==> src/rtl/gated_sr2_pkg.sv <==
// Shared types and next-state rule for the gated SR storage element.
package gated_sr2_pkg;

  // State encoding. 2'b11 is unused and recovers to ST_Q0.
  typedef enum logic [1:0] {
    ST_Q0        = 2'b00,
    ST_Q1        = 2'b01,
    ST_FORBIDDEN = 2'b10
  } state_e;

  // Next state from the current state and the gated S/R inputs.
  // An illegal encoding always goes to ST_Q0, even when the gate is closed.
  function automatic state_e next_state(
    input state_e state,
    input logic   en,
    input logic   s,
    input logic   r
  );
    state_e nxt;
    nxt = ST_Q0;
    case (state)
      ST_Q0, ST_Q1, ST_FORBIDDEN: begin
        if (!en) begin
          nxt = state;
        end else begin
          case ({s, r})
            // Idle inputs hold, but a captured S=R=1 resolves to reset,
            // making the NOR latch race deterministic.
            2'b00:   nxt = (state == ST_FORBIDDEN) ? ST_Q0 : state;
            2'b10:   nxt = ST_Q1;
            2'b01:   nxt = ST_Q0;
            default: nxt = ST_FORBIDDEN;
          endcase
        end
      end
      default: nxt = ST_Q0;
    endcase
    return nxt;
  endfunction

endpackage

==> src/rtl/gated_sr2_decode.sv <==
// Combinational decode of the state register into Q, Qbar and invalid.
module gated_sr2_decode
  import gated_sr2_pkg::*;
(
  input  state_e i_state,
  output logic   o_q,
  output logic   o_qbar,
  output logic   o_invalid
);

  // Map each state to its output triple; unused encodings read as ST_Q0.
  always_comb begin
    // NOTE: every output gets a value before the case so no path leaves one
    // unassigned, which would infer a latch.
    o_q       = 1'b0;
    o_qbar    = 1'b1;
    o_invalid = 1'b0;
    case (i_state)
      ST_Q1: begin
        o_q    = 1'b1;
        o_qbar = 1'b0;
      end
      ST_FORBIDDEN: begin
        o_q       = 1'b0;
        o_qbar    = 1'b0;
        o_invalid = 1'b1;
      end
      default: begin
        o_q       = 1'b0;
        o_qbar    = 1'b1;
        o_invalid = 1'b0;
      end
    endcase
  end

endmodule

==> src/rtl/gated_sr2.sv <==
// Clocked, enable-gated SR storage element modelling a NOR gated SR latch,
// including the S=R=1 forbidden condition as an explicit state.
module gated_sr2
  import gated_sr2_pkg::*;
(
  input  logic clk,
  input  logic rst_n,
  input  logic R,
  input  logic S,
  input  logic EN,
  output logic Q,
  output logic Qbar,
  output logic invalid
);

  state_e r_state;
  state_e w_next_state;

  // Next-state logic from the registered state and the sampled inputs.
  always_comb begin
    w_next_state = next_state(r_state, EN, S, R);
  end

  // State register; reset forces ST_Q0 asynchronously.
  always_ff @(posedge clk or negedge rst_n) begin
    // NOTE: sequential state uses non-blocking assignment so every register
    // samples pre-edge values regardless of block ordering.
    if (!rst_n) begin
      r_state <= ST_Q0;
    end else begin
      r_state <= w_next_state;
    end
  end

  // Outputs depend only on the state register, never directly on inputs.
  gated_sr2_decode u_decode (
    .i_state   (r_state),
    .o_q       (Q),
    .o_qbar    (Qbar),
    .o_invalid (invalid)
  );

endmodule

==> config.mk <==
export PLATFORM = ihp-sg13g2
export DESIGN_NAME = gated_sr2
export DESIGN_NICKNAME = d
export VERILOG_FILES = /design/src/rtl/gated_sr2_pkg.sv /design/src/rtl/gated_sr2_decode.sv /design/src/rtl/gated_sr2.sv
export SDC_FILE = /design/constraint.sdc
export NUM_CORES = 1
export LEC_CHECK = 0
export BUFFER_PORTS_ARGS = -buffer_cell sg13g2_buf_4
export CAP_MARGIN = 20
export CORE_AREA = 18 18 81 84
export DETAILED_ROUTE_END_ITERATION = 6
export DIE_AREA = 0 0 99 102
export SLEW_MARGIN = 20
export SYNTH_ARGS = -nofsm -noshare
export SYNTH_HDL_FRONTEND = slang
export SYNTH_SLANG_ARGS = --single-unit
==> constraint.sdc <==
create_clock -name clk -period 2 [get_ports clk]
set_clock_uncertainty 0.2 [all_clocks]
set_input_delay 0.1 -clock clk [delete_from_list [all_inputs] [get_ports clk]]
set_output_delay 0.1 -clock clk [all_outputs]
set_load 0.03 [all_outputs]
Word level (Yosys, flattened, before mapping). Cells that the tools add are included.

Add/subtract/negate cells: 0. $mul: 0. Div/mod/pow operators: 0. Order comparisons: 0. Equal/unequal tests: 6. Shift operators: 0. Mux-type cells: 7. Bitwise logic cells: 0. Reductions and logical operators: 5.

Operators with widths (number): two-way mux 2 bit (3); one-hot mux 2 bit (3 select lines) (1); equality test 2 x 1 -> 1 bit (second input constant) (2); equality test 2 bit (second input constant) (2); logical NOT 2 bit (2); two-way mux 1 bit (3); inequality test 3 bit (second input constant) (1); OR reduction 3 bit (1); inequality test 2 bit (second input constant) (1); AND reduction 2 bit (1); OR reduction 2 bit (1).

Register bits after elaboration: 2. Bits in latches: 0. Memory bits (writable): 0. Bits in read-only memories: 0. Input port bits: 5. Output and inout bits: 3. Logic and storage cells: 19. Memories kept: 0.

Longest topological paths before layout.
Word-level depth: 5. Mapped depth: 3. Depth with buffers taken out: 3.

Cells and area by module. A second synthesis with hierarchy kept.

Cells, all modules: 14. Area, all modules: 214.1 um2.

Modules (own cells, without submodules): gated_sr2 (times used 1, cells an instance 11, area each 181.4 um2, sequential area each 98.0 um2); gated_sr2_decode (times used 1, cells an instance 3, area each 32.7 um2, sequential area each 0.0 um2).

Least setup slack after synthesis. No wires, ideal clock.

Kind: register to output. Start: register r_state[1]. End: output port Qbar. Data arrival time: 0.680 ns. Data required time: 1.700 ns. Setup slack: 1.020 ns. Cell stages (with the launch flop): 3. Path buffers: 0. Path through: dfrbpq_1 > nor2b_1 > nor2_1.

Cells in the longest elaborated chain, start to end: 3. Elaborated cells on any way between the ends: 4. Those cells by class: 2 x eq/ne; 1 x mux; 1 x reduce/logical.

Ends and longest elaborated chain: start, declared (RTL line gated_sr2.sv:16) `state_e r_state;`; start signal, assigned (RTL line gated_sr2.sv:31) `r_state <= w_next_state;`; equality test 2 bit or equality test 2 x 1 -> 1 bit (tied branches) (RTL line gated_sr2_decode.sv:18) `case (i_state)`; OR reduction 2 bit (no source line) *; two-way mux 1 bit * (RTL line gated_sr2_decode.sv:18); end, declared (RTL line gated_sr2.sv:12) `output logic Qbar,`.

Every way passes the cells marked *; elsewhere a longest branch is shown, timed or not.

Final worst setup path.
Start: input port R. End: register r_state[1].

Cells in the longest elaborated chain, start to end: 4. Elaborated cells on any way between the ends: 8. Those cells by class: 3 x eq/ne; 3 x mux; 2 x reduce/logical.

Ends and longest elaborated chain: start, declared (RTL line gated_sr2.sv:8) `input logic R,`; equality test 2 x 1 -> 1 bit (tied with other cells) (RTL line gated_sr2_pkg.sv:26) `case ({s, r})`; one-hot mux 2 bit (3 select lines) (RTL line gated_sr2_pkg.sv:26); two-way mux 2 bit (RTL line gated_sr2_pkg.sv:23) `if (!en) begin`; two-way mux 2 bit (RTL line gated_sr2_pkg.sv:21) `case (state)`.

Parallel ways exist; a longest one is shown, timed or not. The select of a mux whose other input is x is not followed. A chain may end at the register's enable or synchronous reset.

==> flow_summary.yaml <==
sta:
  tightestPinTransition_ps: 103
  holdWs_ps: 16.9
  slew_headroom_pct: 95.9
  drv_fanout: 0
  fmax_mhz: 605
  setup_tns_ps: 0
  setup_viol: 0
  fin_crit_sh_pct: 82.6
  period_needed_ps: 1650
  drv_slew: 0
  rsz0062_at_grt: "false"
  hold_violations: 0
layout:
  synthToLayoutAreaGrowth_pct: 98.3
  largest_reg_flops: 2
  diodes: 0
  final_cell_mix: "7 x buf_4, 5 x dlygate4sd3_1, 3 x buf_2"
  final_common_cell: "buf_4"
  fin_nets: 36
  top_regs: "r_state: 2 flops"
  largest_register: "r_state"
  final_cells: 29
  fillCellCount: 310
  utilization_pct: 10.6
  drive_gt1_share_pct: 44.8
synthesis:
  avgSynthCellArea_sq_um: 15.3
  synth_area_sq_um: 214
  synthCells: 14
  yosysSeqAreaShare_pct: 45.8
  synth_warnings: 1
  synth_nets: 19
  synthDistinctLibCells: 11
  synth_seq_cells: 2
power_and_ir_drop:
  power_frac_seq_pct: 41.7
  power_leakage_nw: 226
  ir_drop_uv: 470
  swShare_pct: 25.1
  clkPwrFrac_pct: 31.7
  switching_power_w: 0.0000372
  comb_power_share_pct: 26.6
  internal_power_w: 0.000111
  powerDensity_mw_per_mm2: 349
route:
  via_per_inst: 4.62
  routed_wl_um: 661
  drt_iter0_drc: 15
  vias: 134
  wire_per_inst_um: 22.8
  antenna_left: 0
  drt_first_pass_iters: 3
  drc: 0
die:
  coreArea_sq_mm: 0.00401
  initial_core_util_pct: 5.34
  dieArea_sq_mm: 0.0101
  fp.dieH_um: 102
  io_pins: 8
  fp.dieW_um: 99
  num_rows: 17
  tap_cells: 0
critical_path:
  critPathCaptureType: "flip-flop"
  cp_slowest_cell: "dlygate4sd3_1"
  worstSetupStartpoint: "R"
  reg2reg_to: "r_state[1]"
  cp.depth: 6
  crit_buf_inv: 4
  slowest_delay_ps: 400
  critPathMaxFanout: 3
  critPathKind: "input port to flip-flop"
  r2r-start: "r_state[0]"
  r2r_setup_slack_ps: 930
  critical_path_required_ps: 1820
  path_cells: "dlygate4sd3_1 > buf_4 > a21oi_1 > dlygate4sd3_1 > nor2_1 > dlygate4sd3_1"
  reg2reg_depth: 4
  critical_path.top_delay_family: "buffers and inverters"
  cp_common_cell: "dlygate4sd3_1"
  critPathCapture: "r_state[1]"
  worst_setup_path_start_kind: "input port"
  cp.arrival_ps: 1470
clock_tree:
  path_clk_slew_ps: 30
  post-cts-setup-buffers: 0
  clock_sinks: 2
  clockBufferDepth: 2
  cts_root_buf: "buf_2"
  clock_latency_ps: 140
  htree_levels: 1
  cts_tree: "built"
  numCtsBuffers: 3
placement:
  placed_cells_incl_taps: 21
  place.port_buffers: 7
  dpl.hpwl_um: 465
  gp_congestion: 0.436
outcome:
  status: "complete, no violations"
global_route:
  grt_max_degree: 5
  gr-usage-all-layers_pct: 1.18
  antenna_found_initial: 0
  grt_pass1_wl_mm: 1.00
  overflow: 0
  grt_pass1_vias: 139
run:
  cap_violations: 0
hold_path:
  hp-class: "input port to flip-flop"
==> layout make-up <==
type	instances	area, sq um	share of cell area [%]
clock buffer	3	27.2	6.41
multi-input combinational	10	103	24.4
timing repair buffer	12	183	43.2
sequential	2	98.0	23.1
inverter	2	12.7	2.99
==> synthesized netlist by cell type <==
library cell / n / area share (%)
a21o_1: 1 / 5.9
a21oi_1: 1 / 4.2
dfrbpq_1: 2 / 46
inv_1: 1 / 2.5
inv_2: 1 / 3.4
nand2_1: 2 / 6.8
nor2_1: 2 / 6.8
nor2b_1: 1 / 4.2
nor2b_2: 1 / 5.9
nor4_2: 1 / 10
o21ai_1: 1 / 4.2
==> stage by stage <==
stage               cell area, sq um  total power (W)  worst slack, ps
finish                           425         0.000148              348
detailed placement               316        0.0000936             1200
global route                     425         0.000157              324
global placement                 316        0.0000934             1200
floorplan                        214        0.0000772             1020
CTS                              425         0.000149              419
==> cells by family after synthesis <==
| group | after synthesis | share of synthesized area [%] |
|---|---|---|
| flip-flops | 2 | 45.8 |
| AO/OA/AOI/OAI | 3 | 14.4 |
| AND/OR/NAND/NOR | 7 | 33.9 |
| buffers and inverters | 2 | 5.93 |
==> worst min-delay path by stage <==
stage                     cells past startpoint  start         end
after floorplan                               0  rst_n  r_state[0]
after global placement                        1  rst_n  r_state[0]
after detailed placement                      1  rst_n  r_state[0]
after CTS                                     3     EN  r_state[0]
after global routing                          3     EN  r_state[0]
final                                         3     EN  r_state[0]
==> power by group through the flow <==
stage           Clock, W  Sequential (W)  Combinational (W)
2_1_floorplan          0       0.0000618          0.0000154
3_3_place_gp           0       0.0000621          0.0000313
3_5_place_dp           0       0.0000622          0.0000314
4_1_cts        0.0000473       0.0000619          0.0000394
5_1_grt        0.0000522       0.0000622          0.0000423
6_report       0.0000469       0.0000618          0.0000395
==> layer usage <==
metal / vias up / wire [um] / GRT usage, %
Metal1: 77 / - / -
Metal2: 57 / 465 / 4.09
Metal3: 0 / 195 / 0.966
Metal4: 0 / 0 / 0
Metal5: - / 0 / 0
==> what timing repair did <==
action	in CTS	in global routing
hold buffers	5	0
gates resized for setup	0	0
hold endpoints to repair	4	0
==> worst min-delay path: stages <==
cell	delay, ps
buf_4	60
nand2_1	30
a21o_1	90
No activity file was read; power rests on OpenSTA's default activity.
